File: config.mk
export PLATFORM = asap7
export DESIGN_NAME = uart_tx_word
export DESIGN_NICKNAME = d
export VERILOG_FILES = /design/src/rtl/uart_tx_word.sv
export SDC_FILE = /design/constraint.sdc
export NUM_CORES = 1
export LEC_CHECK = 0
export BUFFER_PORTS_ARGS = -buffer_cell BUFx3_ASAP7_75t_R
export CORE_MARGIN = 2
export CORE_UTILIZATION = 55
export CORNER = TC
export DETAILED_ROUTE_END_ITERATION = 7
export GPL_TIMING_DRIVEN = 0
export HOLD_SLACK_MARGIN = 5.0
export PLACE_DENSITY = 0.78
export SKIP_CTS_REPAIR_TIMING = 1
export SLEW_MARGIN = 20
export SYNTH_ARGS = -nofsm -noshare
export SYNTH_HDL_FRONTEND = slang
export SYNTH_SLANG_ARGS = --single-unit
File: constraint.sdc
# times in ps, capacitances in fF
create_clock -name clk -period 390 [get_ports clk]
set_input_delay 78 -clock clk [delete_from_list [all_inputs] [get_ports clk]]
set_output_delay 78 -clock clk [all_outputs]
set_load 0.5 [all_outputs]
File: src/rtl/uart_tx_word.sv
// uart_tx_word: serializes a WIDTH-bit word LSB first with one start bit and one stop bit
module uart_tx_word #(
    parameter int WIDTH  = 64,
    parameter int CLKDIV = 4
) (
    input  logic             clk,
    input  logic             reset_n,
    input  logic [WIDTH-1:0] tx_data,
    input  logic             ld_tx_data,
    output logic             tx_out,
    output logic             tx_busy,
    output logic             tx_done,
    output logic             tx_overrun,
    output logic [7:0]       overrun_count
);
    localparam int CW = $clog2(CLKDIV + 1);
    localparam int IW = $clog2(WIDTH + 1);
    typedef enum logic [1:0] {IDLE, START, DATA, STOP} state_t;
    state_t           r_state, w_state_nx;
    logic [WIDTH-1:0] r_shift, w_shift_nx;
    logic [CW-1:0]    r_cnt, w_cnt_nx;
    logic [IW-1:0]    r_idx, w_idx_nx;
    logic             r_tx, w_tx_nx;
    logic             r_busy, w_busy_nx;
    logic             r_done, w_done_nx;
    logic             r_ovr, w_ovr_nx;
    logic [7:0]       r_ovr_cnt, w_ovr_cnt_nx;
    logic             w_period_end;
    assign w_period_end  = r_cnt == CW'(CLKDIV - 1);
    assign tx_out        = r_tx;
    assign tx_busy       = r_busy;
    assign tx_done       = r_done;
    assign tx_overrun    = r_ovr;
    assign overrun_count = r_ovr_cnt;
    // Next frame state, serial bit and overrun bookkeeping; every output is registered from these
    always_comb begin
        w_state_nx   = r_state;
        w_shift_nx   = r_shift;
        w_cnt_nx     = w_period_end ? '0 : r_cnt + CW'(1);
        w_idx_nx     = r_idx;
        w_tx_nx      = r_tx;
        w_busy_nx    = r_busy;
        w_done_nx    = 1'b0;
        w_ovr_nx     = ld_tx_data && r_busy;
        w_ovr_cnt_nx = (w_ovr_nx && r_ovr_cnt != 8'hFF) ? r_ovr_cnt + 8'd1 : r_ovr_cnt;
        case (r_state)
            IDLE: begin
                w_cnt_nx = '0;
                if (ld_tx_data) begin
                    w_state_nx = START;
                    w_shift_nx = tx_data;
                    w_tx_nx    = 1'b0;
                    w_busy_nx  = 1'b1;
                end
            end
            START: begin
                if (w_period_end) begin
                    w_state_nx = DATA;
                    w_tx_nx    = r_shift[0];
                    w_shift_nx = r_shift >> 1;
                    w_idx_nx   = '0;
                end
            end
            DATA: begin
                if (w_period_end) begin
                    if (r_idx == IW'(WIDTH - 1)) begin
                        w_state_nx = STOP;
                        w_tx_nx    = 1'b1;
                    end else begin
                        w_tx_nx    = r_shift[0];
                        w_shift_nx = r_shift >> 1;
                        w_idx_nx   = r_idx + IW'(1);
                    end
                end
            end
            STOP: begin
                if (w_period_end) begin
                    w_state_nx = IDLE;
                    w_busy_nx  = 1'b0;
                    w_done_nx  = 1'b1;
                end
            end
            default: w_state_nx = IDLE;
        endcase
    end
    // State register; reset aborts any frame in flight and returns the line to idle-high
    always_ff @(posedge clk or negedge reset_n) begin
        if (!reset_n) begin
            r_state   <= IDLE;
            r_shift   <= '0;
            r_cnt     <= '0;
            r_idx     <= '0;
            r_tx      <= 1'b1;
            r_busy    <= 1'b0;
            r_done    <= 1'b0;
            r_ovr     <= 1'b0;
            r_ovr_cnt <= '0;
        end else begin
            r_state   <= w_state_nx;
            r_shift   <= w_shift_nx;
            r_cnt     <= w_cnt_nx;
            r_idx     <= w_idx_nx;
            r_tx      <= w_tx_nx;
            r_busy    <= w_busy_nx;
            r_done    <= w_done_nx;
            r_ovr     <= w_ovr_nx;
            r_ovr_cnt <= w_ovr_cnt_nx;
        end
    end
endmodule
### Word-level counts from Yosys, hierarchy flattened

Cells that the tools add are included.

| cells by class | value |
|---|---|
| add/subtract/negate cells | 3 |
| $mul | 0 |
| div/mod/pow operators | 0 |
| order comparisons | 0 |
| eq/ne operators | 12 |
| shift-type cells | 0 |
| multiplexer cells | 27 |
| bitwise operators | 0 |
| reduce and logical (&&, ||, !) cells | 11 |

Operators with widths:

| cell | number |
|---|---|
| 64-bit two-way mux | 4 |
| 64-bit one-hot mux with 3 select lines | 1 |
| 7-bit two-way mux | 3 |
| 7-bit one-hot mux with 2 select lines | 1 |
| 2-bit != test (second input constant) | 6 |
| 2-bit two-way mux | 5 |
| 5-bit AND reduction | 2 |
| 8-bit by 1-bit adder with 8-bit output (second input constant) | 1 |
| 1-bit two-way mux | 8 |
| 8-bit != test (second input constant) | 1 |
| 2-bit one-hot mux with 4 select lines | 1 |
| 4-bit AND reduction | 2 |
| 7-bit by 1-bit adder with 7-bit output (second input constant) | 1 |
| 7-bit by 6-bit equality test with 1-bit output (second input constant) | 1 |
| 3-bit two-way mux | 2 |
| 2-bit equality test (second input constant) | 2 |
| 2-bit nonzero test | 2 |
| 3-bit by 1-bit adder with 3-bit output (second input constant) | 1 |
| 3-bit by 2-bit equality test with 1-bit output (second input constant) | 1 |
| 1-bit one-hot mux with 3 select lines | 1 |
| 3-bit AND reduction | 1 |
| 3-bit nonzero test | 1 |
| 2-bit by 1-bit equality test with 1-bit output (second input constant) | 1 |
| 1-bit logical AND | 2 |
| other kinds (2) | 2 |

| word-level totals | value |
|---|---|
| flip-flop bits (word level) | 88 |
| latch bits | 0 |
| memory bits (writable) | 0 |
| memory bits (read-only) | 0 |
| bits of input ports | 67 |
| output and inout bits | 12 |
| logic and storage cells | 62 |
| memories kept | 0 |

### Depth between registers and ports, before layout

Gate-level depths: netlist of the first run.

| logic depth | value |
|---|---|
| depth in word-level cells | 4 |
| depth in mapped cells | 7 |
| mapped depth without buffers | 4 |

### Worst setup path before layout of the first run

Ideal clock, no wire load.

| timing | value |
|---|---|
| kind | register to register |
| start point | reg r_idx[1] |
| end point | reg r_shift[16] |
| library setup time | 25.7 ps |
| data arrival time | 260.9 ps |
| required time | 364.3 ps |
| slack | 103.3 ps |
| stages on the path, launching flop included | 7 |
| buffers on the path | 2 |
| period minus slack after synthesis | 286.7 ps |
| path through | DFFASRHQNx1 -> OR4x2 -> OR3x2 -> BUFx6f -> BUFx12f -> AO221x1 -> OAI21x1 |

| on the way | value |
|---|---|
| word-level cells in the longest chain between the ends | 3 |

RTL lines:

| item | line | source |
|---|---|---|
| start: declaration | 22 | `logic [IW-1:0] r_idx, w_idx_nx;` |
| start signal: assignment | 102 | `r_idx <= w_idx_nx;` |
| 7-bit by 6-bit equality test with 1-bit output | 66 | `if (r_idx == IW'(WIDTH - 1)) begin` |
| 2-bit != test (no line) | n/a |  |
| 5-bit AND reduction (no line) | n/a |  |
| end signal: assignment | 100 | `r_shift <= w_shift_nx;` |
| end: declaration | 20 | `logic [WIDTH-1:0] r_shift, w_shift_nx;` |

No other way between the ends.
A chain may end at the register's enable or synchronous reset.

### Final worst setup path of the first run

| timing | value |
|---|---|
| start point | reg r_idx[1] |
| end point | reg r_shift[21] |

Same word-level chain as after synthesis.

==> results_dict.tcl, run 1 <==
set metrics [dict create \
    dieArea_um2 251 \
    routed_wl_um 1640 \
    critPathBufInv 2 \
    synthFlopType "DFFASRHQNx1" \
    num_vias 5900 \
    grt_start_max_net_pins 33 \
    drtPass1Iterations 4 \
    fin_crit_ps 307 \
    drive_above_1_share_pct 41.1 \
    h-tree-depth 3 \
    crit_type "reg2reg" \
    ir_worst_vdd_mv 6.64 \
    gp_congestion 0.565 \
    drt_iter0_drc 180 \
    placementRows 43 \
    crit_arrival_ps 356 \
    cts_tree "done" \
    synth_adder_area_share_pct 0 \
    postSynthCellCount 557 \
    max_freq_mhz 3250 \
    grt_usage_pct 7.92 \
    ios 79 \
    path_common_cell "BUFx6f" \
    clock_path_buffers 2 \
    finalHoldViolCount 0 \
    final_net_count 802 \
    viasPerCell 7.14 \
    hold-worst-slack_ps 20.9 \
    path_cells "OR4x2, OR3x2, AOI22x1, BUFx6f, BUFx6f, OA21x2" \
    fin_skew_ps 4.18 \
    synth_top_area_share_pct 43.2 \
    clock-root-buffer "BUFx4" \
    hold_class "in2async" \
    antennaDiodeCount 0 \
    wire_per_inst_um 1.98 \
    clk_latency_ps 65 \
    status "completed" \
    grt_pass1_wl_um 2630 \
    synth_largest_area_cell "DFFASRHQNx1" \
    cts_buffers 9 \
    ys_top_cells_by_count "DFFASRHQNx1 (88), INVx1 (86), OA21x2 (70), AO21x1 (67), AND2x2 (65)" \
    drt_drc_violations_left 0 \
    synth_xor_area_share_pct 1.04 \
    port_buffers 78 \
    drtAntennaViolNets 0 \
    synth.avg_cell_area_um2 0.139 \
    synth_comb_area_leader "compound AO/OA/AOI/OAI gates" \
    synth-simple-area-share_pct 12.4 \
    grt_pass1_vias 5504 \
    overflow 0 \
    cts_sinks 88 \
    drv_cap 0 \
    powerDensity_nw_per_um2 19900 \
    crit_fanout 10 \
    ys_warn_count 1 \
    setup_slack_ps 82.7 \
    synth.area.top_cells "DFFASRHQNx1 (43%), AO221x1 (11%), OA21x2 (9.3%)" \
    async_flop_share_pct 100 \
    area_delta_synth_final_pct 20.5 \
    totalPowerFinal_uw 1850 \
    slew_headroom_pct 63.8 \
    critPathTopFamily "simple AND/OR/NAND/NOR gates" \
    die_height_um 15.8 \
    leakage_uw 0.0659 \
    synth_cell_type_count 33 \
    setup.worst_path.end_class "flop" \
    post-synth-top-count-cell "DFFASRHQNx1" \
    synth-seq-cells 88 \
    period_share_pct 78.8 \
    synth_seq_area_share_pct 43.2 \
    startpoint_type "flop" \
    synth_compound_area_share_pct 32.5 \
    critical_path.slowest_cell "DFFASRHQNx1" \
    slowest_delay_ps 82 \
    required_ps 438 \
    max_slew.worst_pin.slew_ps 116 \
    hpwl_um 1200 \
    die_x_um 15.8 \
    clk_pin_slew_ps 25 \
    start_util_pct 56.5 \
    syn-cell-area_um2 77.2 \
    finalSetupViolCount 0 \
    core_um2 137 \
    rsz0062_at_grt "no" \
    setup_tns_ps 0 \
    pre_cts_slack_ps 86.6 \
    drv_slew 0 \
]
-- metal layers --
layer / wire, µm / GRT usage [%]
M7: 0 / 0
M6: 0 / 0
M5: 89 / 3.35
M4: 159 / 2.17
M3: 792 / 15.6
M2: 595 / 17.7
-- power by group --
| part | switching (µW) | internal (µW) | total, µW |
|---|---|---|---|
| clock network | 86.6 | 97.8 | 184 |
| logic | 530 | 627 | 1160 |
| registers | 55.7 | 454 | 510 |
-- per-stage QoR --
step	utilization, %	instances	instance area (µm²)
2_1_floorplan	-	644	81.0
3_3_place_gp	66.1	808	90.3
3_5_place_dp	66.5	810	91.0
4_1_cts	68.0	826	93.0
5_1_grt	68.0	826	93.0
6_report	68.0	826	93.0
-- final cells by class --
type / instances / area (µm²)
Clock buffer: 16 / 2.06
Sequential cell: 88 / 33.4
Fill cell: 718 / 43.7
Inverter: 86 / 3.76
Tie cell: 88 / 3.85
Tap cell: 86 / 2.51
Multi-Input combinational cell: 332 / 35.4
Timing Repair Buffer: 80 / 7.46
Buffer: 50 / 4.59
-- sequential cells by signal, indices dropped and copies added (netlist names) --
name           flops
overrun_count      8
r_cnt              3
r_idx              7
r_shift           64
r_state            2
tx_busy            1
tx_done            1
tx_out             1
tx_overrun         1
-- cells by family (layout without fill, tap and decap cells) --
group           count (synthesis)  after routing
compound gates                221            221
simple gates                  106            106
xor+xnor                        5              5
buf+inv                       136            232
other cells                     1             88
flops                          88             88
-- placed cells by master, fill, tap and decap left out, drive strengths merged --
cell	synthesis	final
AND2	65	65
AND3	3	3
AND4	1	1
AND5	1	1
AO21	67	67
AO221	63	63
AO31	1	1
AOI21	3	3
AOI211	1	1
AOI22	2	2
BUF	50	146
DFFASRHQN	88	88
INV	86	86
NAND2	12	12
NOR2	7	7
NOR3	1	1
OA21	70	70
OA211	7	7
OAI21	2	2
OAI22	5	5
OR2	4	4
OR3	7	7
OR4	5	5
TIEHI	1	88
XNOR2	3	3
XOR2	2	2
-- final timing paths --
check | cells past startpoint | from | end | slack [ps]
worst max-delay path | 6 | r_idx[1]$_DFFE_PN0P_ | r_shift[21]$_DFFE_PN0P_ | 83
worst min-delay path | 1 | reset_n | r_shift[27]$_DFFE_PN0P_ | 21
worst max register to register | 6 | r_idx[1]$_DFFE_PN0P_ | r_shift[21]$_DFFE_PN0P_ | 83
worst min register to register | 1 | r_idx[5]$_DFFE_PN0P_ | r_idx[5]$_DFFE_PN0P_ | 62
max in group asynchronous | 2 | reset_n | tx_out$_DFFE_PN1P_ | 266
min in group clk | 4 | tx_data[16] | r_shift[16]$_DFFE_PN0P_ | 49
(Power assumes the default switching activity.)
==> inputs of run 2 (changes only) <==
--- a/config.mk
+++ b/config.mk
@@ -5,6 +5,7 @@
 export SDC_FILE = /design/constraint.sdc
 export NUM_CORES = 1
 export LEC_CHECK = 0
+export ABC_AREA = 1
 export BUFFER_PORTS_ARGS = -buffer_cell BUFx3_ASAP7_75t_R
 export CORE_MARGIN = 2
 export CORE_UTILIZATION = 55
@@ -12,7 +13,7 @@
 export DETAILED_ROUTE_END_ITERATION = 7
 export GPL_TIMING_DRIVEN = 0
 export HOLD_SLACK_MARGIN = 5.0
-export PLACE_DENSITY = 0.78
+export PLACE_DENSITY = 0.77
 export SKIP_CTS_REPAIR_TIMING = 1
 export SLEW_MARGIN = 20
 export SYNTH_ARGS = -nofsm -noshare
==> constraint.sdc (replaced) <==
# times in ps, capacitances in fF
create_clock -name clk -period 319 [get_ports clk]
set_input_delay 63.8 -clock clk [delete_from_list [all_inputs] [get_ports clk]]
set_output_delay 63.8 -clock clk [all_outputs]
set_load 0.5 [all_outputs]
==> results_dict.tcl, run 2 <==
set metrics [dict create \
    status "completed" \
    h-tree-depth 3 \
    ys_top_cells_by_count "NAND2x1 (223), AO21x1 (136), DFFASRHQNx1 (88), NAND3x1 (64), INVx1 (30)" \
    ir_worst_vdd_mv 2.39 \
    post-synth-top-count-cell "NAND2x1" \
    period_share_pct 97.2 \
    core_um2 156 \
    synth.area.top_cells "DFFASRHQNx1 (38%), NAND2x1 (22%), AO21x1 (14%)" \
    synth_top_area_share_pct 38.1 \
    slew_headroom_pct 73.7 \
    route.m4.wl_um 152 \
    mostFrequentLayoutCell "NAND2x1" \
    drt_iter0_drc 120 \
    clk_pin_slew_ps 26 \
    fin_util_pct 66.7 \
    ios 79 \
    crit_fanout 10 \
    grt_pass1_wl_um 2850 \
    setup_tns_ps 0 \
    clk_latency_ps 66 \
    finalHoldViolCount 0 \
    max_slew.worst_pin.slew_ps 84.2 \
    synth_cell_type_count 26 \
    wire_per_inst_um 1.86 \
    routed_wl_um 1730 \
    area_delta_synth_final_pct 18.7 \
    finalSetupViolCount 0 \
    synth.avg_cell_area_um2 0.134 \
    start_util_pct 56.2 \
    die_x_um 16.6 \
    drtAntennaViolNets 0 \
    max_freq_mhz 3230 \
    synth_largest_area_cell "DFFASRHQNx1" \
    mostFrequentLayoutCells "NAND2x1 (223), AO21x1 (136), BUFx3 (90), DFFASRHQNx1 (88), TIEHIx1 (88)" \
    placementRows 46 \
    largest_register_ff_count 64 \
    powerDensity_nw_per_um2 5820 \
    grt_pass1_vias 5843 \
    viasPerCell 6.51 \
    gp_congestion 0.558 \
    hold_class "in2async" \
    die_height_um 16.6 \
    clock_path_buffers 2 \
    syn-cell-area_um2 87.5 \
    synthFlopType "DFFASRHQNx1" \
    crit_arrival_ps 357 \
    multi_input_area_um2 48.0 \
    postSynthCellCount 652 \
    drt_drc_violations_left 0 \
    leakage_uw 0.0971 \
    required_ps 366 \
    fin_crit_ps 310 \
    clock-root-buffer "BUFx4" \
    wl_m3_um 854 \
    final_net_count 901 \
    n_fill_cell 791 \
    antennaDiodeCount 0 \
    drtPass1Iterations 4 \
    synth_seq_area_share_pct 38.1 \
    fin_skew_ps 4.77 \
    startpoint_type "flop" \
    dieArea_um2 276 \
    largest_register "r_shift" \
    overflow 0 \
    crit_type "reg2reg" \
    setup.worst_path.end_class "flop" \
    drv_slew 0 \
    ys_warn_count 1 \
    cts_buffers 9 \
    drive_above_1_share_pct 20.2 \
    hpwl_um 1280 \
    cts_sinks 88 \
    seq_area_um2 33.4 \
    synth-seq-cells 88 \
    drv_cap 0 \
    grt_usage_pct 7.70 \
    rsz0062_at_grt "no" \
    port_buffers 78 \
    cts_tree "done" \
    wl_m2_um 647 \
    async_flop_share_pct 100 \
    grt_start_max_net_pins 27 \
    num_vias 6052 \
]
==> run 2: worst paths after layout <==
kind	from	endpoint	slack (ps)	cells past startpoint
setup reg to reg	r_state[1]$_DFFE_PN0P_	r_shift[61]$_DFFE_PN0P_	9	8
max in group asynchronous	reset_n	r_shift[57]$_DFFE_PN0P_	185	5
hold / removal	reset_n	r_shift[21]$_DFFE_PN0P_	12	2
min in group clk	tx_data[51]	r_shift[51]$_DFFE_PN0P_	33	5
setup / recovery	r_state[1]$_DFFE_PN0P_	r_shift[61]$_DFFE_PN0P_	9	8
hold reg to reg	overrun_count[2]$_DFFE_PN0P_	overrun_count[2]$_DFFE_PN0P_	62	1
==> run 2: routing by layer <==
metal | share of wire [%] | vias up | global-route usage, %
M5 | 4.4 | 0 | 2.81
M6 | 0 | 0 | 0
M1 | - | 2381 | -
M7 | 0 | - | 0
M2 | 37 | 3294 | 17.0
M3 | 49 | 319 | 15.6
M4 | 8.8 | 58 | 2.13
==> run 2: cell families (layout without fill, tap and decap cells) <==
kind of cell	count (synthesis)	count (layout)	share of synthesized area, %
AND/OR/NAND/NOR	322	322	37.9
AO/OA/AOI/OAI	154	154	16.1
flip-flops	88	88	38.1
buffers and inverters	82	181	6.88
XOR/XNOR	5	5	0.917
other	1	88	0.0500
==> run 2: layout make-up <==
class	instances	area share, %
Buffer	50	4.43
Clock buffer	14	1.71
Clock inverter	1	0.0702
Inverter	32	1.38
Multi-Input combinational cell	481	46.3
Sequential cell	88	32.1
Tap cell	92	2.59
Tie cell	88	3.71
Timing Repair Buffer	84	7.68
==> run 2: per-stage QoR <==
| step | hold slack [ps] | cells | setup WS (ps) | power (µW) | instance area (µm²) |
|---|---|---|---|---|---|
| 2_1_floorplan | 37.1 | 739 | 38.2 | 343 | 91.3 |
| 3_3_place_gp | 62.4 | 909 | 14.6 | 393 | 101 |
| 3_5_place_dp | 63.3 | 912 | 11.0 | 398 | 102 |
| 4_1_cts | -4.78 | 927 | 8.29 | 607 | 104 |
| 5_1_grt | 9.38 | 930 | 1.08 | 625 | 104 |
| 6_report | 11.5 | 930 | 9.01 | 604 | 104 |
==> run 2: critical path, stage by stage (launching register included) <==
cell and delay, ps:
DFFASRHQNx1 91, NAND2x1 38, NOR2x1 21, INVx1 18, OAI21x1 22, BUFx6f 30, BUFx4f 30, AO21x1 27
NAND2x1 11
==> run 2: power by group <==
group	internal [µW]	leakage, µW	switching [µW]
clock network	105	0.00238	110
registers	272	0.0166	10.9
logic	55.6	0.0781	50.4
